$ cat config.mk
export PLATFORM = ihp-sg13g2
export DESIGN_NAME = odd_gen_arbiter
export DESIGN_NICKNAME = d
export VERILOG_FILES = /design/src/rtl/odd_gen_arbiter.sv
export SDC_FILE = /design/constraint.sdc
export NUM_CORES = 1
export LEC_CHECK = 0
export BUFFER_PORTS_ARGS = -buffer_cell sg13g2_buf_4
export CAP_MARGIN = 10
export CORE_AREA = 24 24 105 108
export DETAILED_ROUTE_END_ITERATION = 8
export DIE_AREA = 0 0 129 132
export GPL_TIMING_DRIVEN = 0
export PLACE_DENSITY = 0.79
export RECOVER_POWER = 100
export SLEW_MARGIN = 15
export SYNTH_ARGS = -nofsm -noshare
export SYNTH_HDL_FRONTEND = slang
export SYNTH_SLANG_ARGS = --single-unit
$ cat constraint.sdc
create_clock -name clk -period 1.7 [get_ports clk]
set_input_delay 0 -clock clk [delete_from_list [all_inputs] [get_ports clk]]
set_output_delay 0 -clock clk [all_outputs]
set_load 0.05 [all_outputs]
$ cat src/rtl/odd_gen_arbiter.sv
// Purpose : a 4-way round-robin arbiter. The granted requester receives a burst of
//           odd values 1,3,5,... which wrap modulo 2^(COUNT_LEN+1).
// Latency : a request sampled in IDLE at edge k gives grant and the first beat after edge k.
//           The beat after the final transfer is a DONE cycle, followed by at least one IDLE cycle.
// Backpressure: a beat transfers only when out_valid && out_ready; data and beat count hold otherwise.
//
// Ports:
//   clk, reset         - clock; asynchronous active-high reset
//   req[3:0]           - per-requester burst request
//   req_len            - per-requester burst length, field i at [i*LEN_W +: LEN_W] (0 means 1)
//   grant[3:0]         - one-hot grant while a burst is active
//   out_valid/ready    - beat handshake; out_data is the beat value, out_last marks the final beat
//   busy               - high outside IDLE
//   done/done_id       - one-cycle completion pulse and the index of the finished requester
module odd_gen_arbiter #(
  parameter int COUNT_LEN = 10,
  parameter int LEN_W     = 4
) (
  input  logic               clk,
  input  logic               reset,
  input  logic [3:0]         req,
  input  logic [4*LEN_W-1:0] req_len,
  output logic [3:0]         grant,
  output logic               out_valid,
  input  logic               out_ready,
  output logic [COUNT_LEN:0] out_data,
  output logic               out_last,
  output logic               busy,
  output logic               done,
  output logic [1:0]         done_id
);

  localparam logic [COUNT_LEN:0] DATA_ONE = (COUNT_LEN+1)'(1);
  localparam logic [COUNT_LEN:0] DATA_TWO = (COUNT_LEN+1)'(2);
  localparam logic [LEN_W-1:0]   LEN_ZERO = '0;
  localparam logic [LEN_W-1:0]   LEN_ONE  = LEN_W'(1);

  typedef enum logic [1:0] {
    IDLE  = 2'd0,
    BURST = 2'd1,
    DONE  = 2'd2
  } state_t;

  state_t           state;
  logic [1:0]       last_id;
  logic [1:0]       cur_id;
  logic [LEN_W-1:0] len_q;
  logic [LEN_W-1:0] beat_cnt;

  // Round-robin search that starts one past the most recently served requester.
  logic             pick_vld;
  logic [1:0]       pick_id;
  logic [1:0]       cand;
  logic [LEN_W-1:0] pick_len;
  logic [LEN_W-1:0] pick_len_eff;
  logic             xfer;
  logic             next_is_last;

  always_comb begin
    pick_vld = 1'b0;
    pick_id  = 2'd0;
    cand     = 2'd0;
    for (int k = 1; k <= 4; k++) begin
      cand = last_id + 2'(k);
      if (!pick_vld && req[cand]) begin
        pick_vld = 1'b1;
        pick_id  = cand;
      end
    end
  end

  assign pick_len     = req_len[pick_id*LEN_W +: LEN_W];
  assign pick_len_eff = (pick_len == LEN_ZERO) ? LEN_ONE : pick_len;
  assign xfer         = out_valid && out_ready;
  // This is only evaluated on non-final beats, so beat_cnt+1 never exceeds len_q-1.
  assign next_is_last = ((beat_cnt + LEN_ONE) == (len_q - LEN_ONE));

  always_ff @(posedge clk or posedge reset) begin
    if (reset) begin
      state     <= IDLE;
      last_id   <= 2'd3;
      cur_id    <= 2'd0;
      len_q     <= LEN_ONE;
      beat_cnt  <= LEN_ZERO;
      grant     <= 4'b0000;
      out_valid <= 1'b0;
      out_data  <= DATA_ONE;
      out_last  <= 1'b0;
      busy      <= 1'b0;
      done      <= 1'b0;
      done_id   <= 2'd0;
    end else begin
      case (state)
        IDLE: begin
          if (pick_vld) begin
            state     <= BURST;
            cur_id    <= pick_id;
            len_q     <= pick_len_eff;
            beat_cnt  <= LEN_ZERO;
            grant     <= 4'b0001 << pick_id;
            out_valid <= 1'b1;
            out_data  <= DATA_ONE;
            out_last  <= (pick_len_eff == LEN_ONE);
            busy      <= 1'b1;
          end
        end

        BURST: begin
          // req and req_len are deliberately not looked at here: the burst runs to its latched length.
          if (xfer) begin
            if (out_last) begin
              state     <= DONE;
              grant     <= 4'b0000;
              out_valid <= 1'b0;
              out_last  <= 1'b0;
              out_data  <= DATA_ONE;
              done      <= 1'b1;
              done_id   <= cur_id;
              last_id   <= cur_id;
            end else begin
              beat_cnt <= beat_cnt + LEN_ONE;
              out_data <= out_data + DATA_TWO;
              out_last <= next_is_last;
            end
          end
        end

        DONE: begin
          state   <= IDLE;
          busy    <= 1'b0;
          done    <= 1'b0;
          done_id <= 2'd0;
        end

        default: begin
          state     <= IDLE;
          grant     <= 4'b0000;
          out_valid <= 1'b0;
          out_last  <= 1'b0;
          out_data  <= DATA_ONE;
          busy      <= 1'b0;
          done      <= 1'b0;
          done_id   <= 2'd0;
        end
      endcase
    end
  end

endmodule

==> key figures, run 1 <==
Min path
  • Worst Hold Class: in2reg

Route
  • 1st-iter DRT viols: 67
  • Routed Antenna Nets: 0
  • Vias/cell: between 6 and 7
  • Vias post-DR: roughly 1600
  • WL Metal3: between 2000 and 3000 um
  • Routed len/inst: between 20 and 30 um
  • Metal2 wire length: between 3000 and 4000 um
  • Metal4 Routed Length: ~87 um
  • First-pass DRT Iterations: 5
  • Total length of routed wires: about 6700 um
  • DR DRC count: 0
  • Top sig layer: Metal4

Final layout
  • Layout Area Growth over Synthesis: 20.4%
  • # fillers: around 340
  • Layout cell share with drive strength beyond 1: 14.0%
  • Number of diodes: 0
  • Fin nets: around 290
  • Layout Cells excl Fill: 265

Critical path
  • CP cell instances: nand2b_1, a21oi_1, o21ai_1, buf_4, buf_1, mux4_1, or3_1, a221oi_1
  • CP max FO: 8
  • Crit start category: register
  • Req. time, crit path: about 1800 ps
  • CP Capture Type: register
  • Critical path class: reg2reg
  • CP Buf/Inv Count: 2
  • Slowest CP cell: mux4_1
  • Worst Path Arrival: 1680 ps
  • Delay of the slowest critical-path stage: about 300 ps
  • Critical path's top delay family: buffers and inverters

Place
  • DP Wirelength: about 5200 um
  • Post-placement cell count: approximately 250
  • Final RePlAce weighted congestion: about 0.48
  • I/O Buffers: 43

Timing
  • Max-fanout violation count: 0
  • Final Hold Fails: 0
  • Max Fclk: approximately 630 MHz
  • Headroom to the max-slew limit: 88.9%
  • Tcrit/Tclk final: a little over nine tenths
  • Final Max Tran Viols: 0
  • RSZ-0062 raised after global routing: false
  • Worst clock skew: between 3 and 4 ps
  • Actual slew at the worst max-slew pin: 279 ps
  • Crit path time final: between 1500 and 2000 ps
  • Endpoints failing setup: 0
  • Setup_tns: 0 ps

GRT
  • Number of global-route vias before repair: between 1500 and 2000
  • Largest net degree at the start of global routing: 9
  • First-pass GRT wire length: around 11000 um
  • Total grt overflow: 0
  • Initial antenna violation count: 0
  • Gr usage total: 5.77%

Job
  • Max cap viols: 0

Floorplanning
  • # IOs: 44
  • Initial Util: 53.7%
  • Die Area: ~17000 sq um
  • Row cnt: 21
  • Die Height: 132 um
  • Tapcells: 0
  • Die Span X: ~130 um
  • Placeable Area: 6400 sq um

Clock network
  • CTS Hold Buffers Added: 0
  • Clock-pin slew on the worst setup and hold paths: about 40 ps
  • # Post-CTS Setup Buffers: 0
  • Root buffer cell: buf_4
  • Clk sink count: 35
  • CTS Buffer Depth: 2
  • Post-cts sizing count: 0
  • Total CTS buffers: 9
  • H-tree levels: 3
  • CTS tree: built
  • Latest clock arrival within the worst-skew pair: approximately 220 ps

Synth
  • Leading area contributor after synthesis: dfrbpq_1
  • Main synth FF type: dfrbpq_1
  • Yosys reg bits: 35
  • Share of the synthesized area in the top cell type: between 40% and 50%
  • Yosys warning count: 1
  • Syn Inst Count: roughly 200
  • Cell area after synthesis: 3440 sq um
  • List of most frequent post-synthesis cells: dfrbpq_1, nor2_1, o21ai_1
  • Top-count cell post-synth: dfrbpq_1
  • Top cells by area, synth: dfrbpq_1, nor2_1, o21ai_1
  • Average cell area after synthesis: around 17 sq um
  • Count of different cell masters after synthesis: 31
  • Synthesized net count: 220
  • Post-synthesis sequential area ratio: 49.9%

Pwr
  • Max rail drop VDD: 7.69 mV
  • Cell Pwr Density: 836 nW/um^2
  • Leak Pwr: roughly 0.16 uW

Status
  • Outcome: complete, no violations
cells in the final DEF (no fill, tap or decap):
master         count
nand4_1            3
buf_1             36
or2_1              2
nand2_1           12
a21oi_1           12
or3_1              5
and3_1             2
and2_1             1
nor4_1             3
a221oi_1           1
nor4_2             1
nor2b_1            8
nand3_1            5
buf_2              1
nor2_1            23
o21ai_1           17
xnor2_1            2
xor2_1             6
inv_1             18
mux2_1             6
or4_1              1
nor3_1             4
a21o_1             7
a22oi_1            3
nand2b_1           7
and4_1             2
nand3b_1           1
dfrbpq_1          35
dlygate4sd2_1      2
mux2_2             2
buf_4             33
mux4_1             4
flip-flops by register name, indices dropped and copies added, names as in the netlist:
signal,flops
out_data,11
beat_cnt,4
grant,4
len_q,4
cur_id,2
done_id,2
last_id,2
state,2
busy,1
done,1
out_last,1
out_valid,1
metrics by stage:
step,setup WS [ps],util [%],total power [uW],hold slack (ps),area (sq um)
floorplan,405,-,2740,225,3440
global placement,339,63.4,3120,269,4060
detailed placement,118,64.7,3180,270,4140
CTS,101,67.1,3590,121,4300
global route,3.08,64.7,3650,122,4140
finish,102,64.7,3460,133,4140
report_power, final:
group          total (uW)  internal, uW  switching, uW
combinational        1340           569            775
clock                 401           203            198
sequential           1710          1540            171
area by class of cell:
class                           instances  area [sq um]  area share, %
Buffer                                  9          96.2           2.32
Clock buffer                            9           131           3.16
Clock inverter                          5          27.2          0.658
Inverter                               13          70.8           1.71
Multi-Input combinational cell        140          1550           37.4
Sequential cell                        35          1710           41.4
Timing Repair Buffer                   54           552           13.3
final timing paths:
kind	end	startpoint	cells past startpoint	slack (ps)
max	out_last	last_id[1]	8	100
min in group asynchronous	out_last	reset	3	340
min reg2reg	out_data[0]	out_data[0]	2	280
min	state[0]	req[0]	4	130
max in group asynchronous	done_id[1]	reset	5	790
max reg2reg	out_last	last_id[1]	8	100
cells by family after synthesis:
kind of cell / share of synthesized area (%)
multiplexers: 8.76
AND/OR/NAND/NOR: 21.3
XOR/XNOR: 3.38
AO/OA/AOI/OAI: 11.6
flip-flops: 49.9
buffers and inverters: 5.07
worst register-to-register path, stage delays in order, from the launching register on:
cell,delay (ps)
dfrbpq_1,240
nand2b_1,110
a21oi_1,70
o21ai_1,100
buf_4,120
buf_1,220
mux4_1,300
or3_1,180
a221oi_1,130
layer usage:
layer,GRT usage (%),up-vias
Metal5,0,-
Metal3,8.19,18
Metal1,-,850
Metal4,0,0
Metal2,15.6,754
Power figures use the tool's default switching activity.
==> inputs of run 2 (changes only) <==
--- a/config.mk
+++ b/config.mk
@@ -7,11 +7,13 @@
 export LEC_CHECK = 0
 export BUFFER_PORTS_ARGS = -buffer_cell sg13g2_buf_4
 export CAP_MARGIN = 10
-export CORE_AREA = 24 24 105 108
+export CELL_PAD_IN_SITES_DETAIL_PLACEMENT = 0
+export CELL_PAD_IN_SITES_GLOBAL_PLACEMENT = 1
+export CORE_AREA = 24 24 114 117
 export DETAILED_ROUTE_END_ITERATION = 8
-export DIE_AREA = 0 0 129 132
+export DIE_AREA = 0 0 138 141
 export GPL_TIMING_DRIVEN = 0
-export PLACE_DENSITY = 0.79
+export PLACE_DENSITY_LB_ADDON = 0.1
 export RECOVER_POWER = 100
 export SLEW_MARGIN = 15
 export SYNTH_ARGS = -nofsm -noshare
==> key figures, run 2 (synthesis gave the netlist of run 1 again) <==
Pwr
  • P_int: 2320 uW (+0.13%)
  • Max rail drop VDD: 4.07 mV (-47%)
  • Sequential share of power: 49.5% (about the same)
  • Sw Share: 33.0% (-0.11 points)
  • Final Power: 3460 uW (about the same)
  • Sw Pwr: 1140 uW (-0.37%)
  • Cell Pwr Density: 833 nW/um^2 (-0.25%)
  • Combinational share of power: 38.9% (about the same)
  • Clock power share: 11.6% (about the same)
  • Leak Pwr: 0.248 uW (+53%)

Floorplanning
  • Initial Util: 44.0% (-9.6 points)
  • # IOs: 44 (unchanged)
  • Die Height: 141 um (+6.8%)
  • Placeable Area: 7800 sq um (+22%)
  • Tapcells: 0 (unchanged)
  • Die Span X: 138 um (+7.0%)
  • Die Area: 19500 sq um (+14%)
  • Row cnt: 23 (+9.5%)

Critical path
  • Slowest CP cell: mux4_1
  • CP Capture Type: register
  • Req. time, crit path: 1790 ps (about the same)
  • CP Buf/Inv Count: 2 (unchanged)
  • Critical path's top delay family: compound AO/OA/AOI/OAI gates
  • CP max FO: 8 (unchanged)
  • Critical path class: reg2reg
  • CP cell instances: nand2b_1, a21oi_1, o21ai_1, buf_4, buf_2, mux4_1, or3_1, a221oi_1
  • Delay of the slowest critical-path stage: 270 ps (-30 ps)
  • Crit start category: register
  • Worst Path Arrival: 1570 ps (-110 ps)

GRT
  • Initial antenna violation count: 0 (unchanged)
  • First-pass GRT wire length: 10600 um (-2.9%)
  • Number of global-route vias before repair: 1683 (+0.66%)
  • Largest net degree at the start of global routing: 9 (unchanged)
  • Total grt overflow: 0 (unchanged)
  • Gr usage total: 4.92% (-0.84 points)

Place
  • Area after DPL: 4150 sq um (+0.18%)
  • DP Wirelength: 5280 um (+0.70%)
  • Pre-CTS WS: 104 ps (-14.7 ps)
  • Final RePlAce weighted congestion: 0.550 (+14%)
  • I/O Buffers: 43 (unchanged)

Final layout
  • Max FFs per register: 11 (unchanged)
  • Fin nets: 286 (+0.35%)
  • Layout Area Growth over Synthesis: 20.7%
  • Multi-input gate area: 1550 sq um (unchanged)
  • Biggest register: out_data
  • Most frequent cells in the layout: buf_1, dfrbpq_1, buf_4
  • # fillers: 454 (+33%)
  • Commonest non-fill, non-tap cell in the layout: buf_1
  • Non-Filler Cell Area, Final: 4150 sq um (+0.22%)
  • Number of diodes: 0 (unchanged)
  • FF/Latch Area: 1710 sq um (unchanged)
  • Layout cell share with drive strength beyond 1: 14.3% (+0.32 points)

Clock network
  • Root buffer cell: buf_4
  • Latest clock arrival within the worst-skew pair: 220 ps (about the same)
  • Post-cts sizing count: 0 (unchanged)
  • H-tree levels: 3 (unchanged)
  • Clk sink count: 35 (unchanged)
  • CTS tree: built
  • CTS Hold Buffers Added: 0 (unchanged)
  • CTS Buffer Depth: 2 (unchanged)
  • Clock-pin slew on the worst setup and hold paths: 40 ps (about the same)
  • Total CTS buffers: 9 (unchanged)
  • # Post-CTS Setup Buffers: 0 (unchanged)

Timing
  • Final Hold Fails: 0 (unchanged)
  • Headroom to the max-slew limit: 89.1% (+0.26 points)
  • Tcrit/Tclk final: 87.5% (-6.5 points)
  • Max Fclk: 672 MHz (+7.5%)
  • Max-fanout violation count: 0 (unchanged)
  • Crit path time final: 1490 ps (-111 ps)
  • Endpoints failing setup: 0 (unchanged)
  • Setup_tns: 0 ps (unchanged)
  • Final Max Tran Viols: 0 (unchanged)
  • Hold_ws: 133 ps (-0.457 ps)
  • RSZ-0062 raised after global routing: false
  • Worst clock skew: 8.69 ps (+4.87 ps)
  • Actual slew at the worst max-slew pin: 272 ps (-6.48 ps)
  • Final WS setup: 213 ps (+111 ps)

Status
  • Outcome: complete, no violations

Route
  • First-pass DRT Iterations: 4 (-1)
  • Vias/cell: 5.86 (-4.2%)
  • WL Metal3: 3430 um (+30%)
  • Routed Antenna Nets: 0 (unchanged)
  • Routed len/inst: 25.2 um (+0.10%)
  • Vias post-DR: 1560 (-3.8%)
  • Metal4 Routed Length: 42 um (-52%)
  • 1st-iter DRT viols: 53 (-21%)
  • Total length of routed wires: 6720 um (+0.48%)
  • DR DRC count: 0 (unchanged)
  • Metal2 wire length: 3240 um (-18%)

Min path
  • Worst Hold Class: in2reg

Job
  • Max cap viols: 0 (unchanged)
run 2: cell count changes in the layout (fill, tap and decap cells not counted), sizes merged:
| cell | before | now |
|---|---|---|
| buf | 70 | 71 |
run 2: final cells by class:
class,instances,share of cell area [%]
multi-input cells,140,37.3
plain buffers,9,2.32
inverters,13,1.71
clock inverters,5,0.656
repair buffers,55,13.5
clock buffers,9,3.15
flip-flops and latches,35,41.3
run 2: power groups by stage:
stage	sequential (uW)	combinational, uW	clock [uW]
finish	1710	1340	403
global route	1740	1480	451
CTS	1720	1460	417
floorplan	1930	804	0
global placement	1730	1410	0
detailed placement	1730	1460	0
run 2: metal layers:
metal	vias to the layer above	track usage (%)	share of wire, %
Metal1	850	-	-
Metal2	705	11.1	48
Metal3	5	8.83	51
Metal4	0	0	0.63
Metal5	-	0	0
run 2: metrics by stage:
| stage | cells | util (%) |
|---|---|---|
| 4_1_cts | 266 | 55.2 |
| 3_5_place_dp | 252 | 53.2 |
| 5_1_grt | 266 | 53.2 |
| 2_1_floorplan | 197 | - |
| 6_report | 266 | 53.2 |
| 3_3_place_gp | 240 | 52.0 |
run 2: tightest hold or removal path: cells and delay by family:
kind	cells	cell delay, ps
and+or+nand+nor	3	210
buffers and inverters	1	70
run 2: worst paths after layout:
kind / start / to / slack (ps) / cells past startpoint
setup / recovery: last_id[1] / out_last / 210 / 8
hold / removal: req[0] / state[0] / 130 / 4
setup reg to reg: last_id[1] / out_last / 210 / 8
hold reg to reg: out_data[0] / out_data[0] / 270 / 2
max in group asynchronous: reset / last_id[1] / 900 / 5
min in group asynchronous: reset / out_data[6] / 250 / 3
==> inputs of run 3 (changes only) <==
--- a/config.mk
+++ b/config.mk
@@ -9,9 +9,10 @@
 export CAP_MARGIN = 10
 export CELL_PAD_IN_SITES_DETAIL_PLACEMENT = 0
 export CELL_PAD_IN_SITES_GLOBAL_PLACEMENT = 1
-export CORE_AREA = 24 24 114 117
+export CORE_AREA = 24 24 113 116
+export CTS_BUF_LIST = sg13g2_buf_4 sg13g2_buf_8
 export DETAILED_ROUTE_END_ITERATION = 8
-export DIE_AREA = 0 0 138 141
+export DIE_AREA = 0 0 137 140
 export GPL_TIMING_DRIVEN = 0
 export PLACE_DENSITY_LB_ADDON = 0.1
 export RECOVER_POWER = 100
==> key figures, run 3 (synthesis gave the netlist of run 1 again) <==
Status
  • Outcome: complete, no violations

Pwr
  • Clock power share: 11.6% (about the same)
  • Final Power: 3470 uW (+0.52%)
  • Max rail drop VDD: 6.34 mV (+56%)
  • Cell Pwr Density: 838 nW/um^2 (+0.52%)
  • Combinational share of power: 39.1% (+0.2 points)
  • Sw Pwr: 1150 uW (+1.4%)
  • Sequential share of power: 49.3% (-0.2 points)
  • Sw Share: 33.2% (+0.27 points)
  • Leak Pwr: 0.244 uW (-1.6%)
  • P_int: 2320 uW (+0.11%)

Route
  • First-pass DRT Iterations: 4 (unchanged)
  • 1st-iter DRT viols: 80 (+51%)
  • Routed Antenna Nets: 0 (unchanged)
  • Routed len/inst: 26.5 um (+4.9%)
  • Vias/cell: 6.00 (+2.3%)
  • Total length of routed wires: 7020 um (+4.5%)
  • Vias post-DR: 1590 (+1.9%)
  • DR DRC count: 0 (unchanged)

Floorplanning
  • Initial Util: 44.5% (+0.48 points)
  • Tapcells: 0 (unchanged)
  • Die Span X: 137 um (-0.72%)
  • Row cnt: 23 (unchanged)
  • # IOs: 44 (unchanged)
  • Die Height: 140 um (-0.71%)
  • Placeable Area: 7720 sq um (-1.1%)
  • Die Area: 19200 sq um (-1.4%)

Timing
  • Tcrit/Tclk final: 93.7% (+6.2 points)
  • Max-fanout violation count: 0 (unchanged)
  • Max Fclk: 628 MHz (-6.6%)
  • Worst clock skew: 4.10 ps (-4.59 ps)
  • Endpoints failing setup: 0 (unchanged)
  • RSZ-0062 raised after global routing: false
  • Crit path time final: 1590 ps (+105 ps)
  • Final Hold Fails: 0 (unchanged)
  • Setup_tns: 0 ps (unchanged)
  • Final Max Tran Viols: 0 (unchanged)
  • Actual slew at the worst max-slew pin: 329 ps (+56.6 ps)
  • Headroom to the max-slew limit: 86.9% (-2.3 points)

GRT
  • Number of global-route vias before repair: 1602 (-4.8%)
  • Initial antenna violation count: 0 (unchanged)
  • Total grt overflow: 0 (unchanged)
  • Gr usage total: 5.13% (+0.21 points)
  • Largest net degree at the start of global routing: 9 (unchanged)
  • First-pass GRT wire length: 10900 um (+2.7%)

Clock network
  • H-tree levels: 3 (unchanged)
  • Latest clock arrival within the worst-skew pair: 220 ps (about the same)
  • CTS Hold Buffers Added: 0 (unchanged)
  • Total CTS buffers: 9 (unchanged)
  • Clk sink count: 35 (unchanged)
  • CTS tree: built
  • CTS Buffer Depth: 2 (unchanged)
  • Root buffer cell: buf_4
  • Clock-pin slew on the worst setup and hold paths: 40 ps (about the same)

Final layout
  • Number of diodes: 0 (unchanged)
  • FF/Latch Area: 1710 sq um (unchanged)
  • Commonest non-fill, non-tap cell in the layout: dfrbpq_1
  • Fin nets: 285 (-0.35%)
  • Max FFs per register: 11 (unchanged)
  • Biggest register: out_data
  • Layout Area Growth over Synthesis: 20.7% (unchanged)
  • Multi-input gate area: 1550 sq um (unchanged)
  • # fillers: 444 (-2.2%)
  • Layout cell share with drive strength beyond 1: 14.3% (+0.054 points)
  • Most frequent cells in the layout: dfrbpq_1, buf_1, buf_4

Critical path
  • Worst path depth: 9 (+1)
  • R2R depth: 9 (+1)
  • CP Buf/Inv Count: 4 (+2)
  • CP Capture Type: register
  • CP max FO: 8 (unchanged)
  • Slowest CP cell: dlygate4sd2_1
  • Worst Path Arrival: 1670 ps (+100 ps)
  • Crit start category: register
  • Critical path class: reg2reg
  • Critical path's top delay family: buffers and inverters
  • Req. time, crit path: 1770 ps (-20 ps)
  • CP cell instances: buf_4, buf_1, o21ai_1, nor2_1, dlygate4sd2_1, buf_1, nor2_1, a22oi_1, o21ai_1
  • Delay of the slowest critical-path stage: 240 ps (-30 ps)

Place
  • DP Wirelength: 5670 um (+7.4%)
  • Final RePlAce weighted congestion: 0.552 (+0.31%)
  • I/O Buffers: 43 (unchanged)

Min path
  • Worst Hold Class: in2reg
  • Worst Hold Depth: 4 (unchanged)

Job
  • Max cap viols: 0 (unchanged)
[run 3: layer usage]
| layer | global-route usage [%] | vias up | wire, um |
|---|---|---|---|
| Metal4 | 0.404 | 0 | 325 |
| Metal2 | 12.7 | 704 | 3490 |
| Metal1 | - | 849 | - |
| Metal5 | 0 | - | 0 |
| Metal3 | 8.05 | 37 | 3210 |
[run 3: stage by stage]
step / cell area (sq um) / util, % / setup slack [ps] / hold WS [ps] / std cells
floorplan: 3440 / - / 405 / 225 / 197
global placement: 4060 / 52.6 / 329 / 269 / 240
detailed placement: 4140 / 53.6 / 92.2 / 271 / 251
CTS: 4300 / 55.7 / 73.6 / 121 / 265
global route: 4150 / 53.7 / 30.3 / 141 / 265
finish: 4150 / 53.7 / 108 / 147 / 265
[run 3: area by class of cell]
cell class | count | area share, %
buffer | 9 | 2.49
timing repair buffer | 54 | 13.3
sequential | 35 | 41.3
inverter | 13 | 1.71
clock inverter | 5 | 0.656
multi-input combinational | 140 | 37.3
clock buffer | 9 | 3.15
[run 3: path summary, 6_finish.rpt]
path                              from     endpoint  slack [ps]
max                           state[0]  beat_cnt[3]         110
min                          out_ready         done         150
max reg2reg                   state[0]  beat_cnt[3]         110
min reg2reg                out_data[0]  out_data[0]         280
max in group asynchronous        reset     grant[3]        1100
min in group asynchronous        reset     state[0]         300
[run 3: power by group through the flow]
stage	logic [uW]	registers, uW	clock network (uW)
CTS	1480	1730	414
floorplan	804	1930	0
global placement	1400	1720	0
finish	1360	1710	402
detailed placement	1480	1730	0
global route	1480	1750	450
[run 3: worst reg2reg max path, stage delays in order, from the launching register on]
cell and delay, ps:
dfrbpq_1 190, buf_4 80, buf_1 130, o21ai_1 150, nor2_1 70, dlygate4sd2_1 240, buf_1 150, nor2_1 160
a22oi_1 120, o21ai_1 150
[run 3: what timing repair did]
action                                  4_1_cts  5_1_grt
endpoints found under the hold margin         0        0
endpoints found under the setup margin        0        1
setup buffers                                 0        0
resized for setup                             0        1
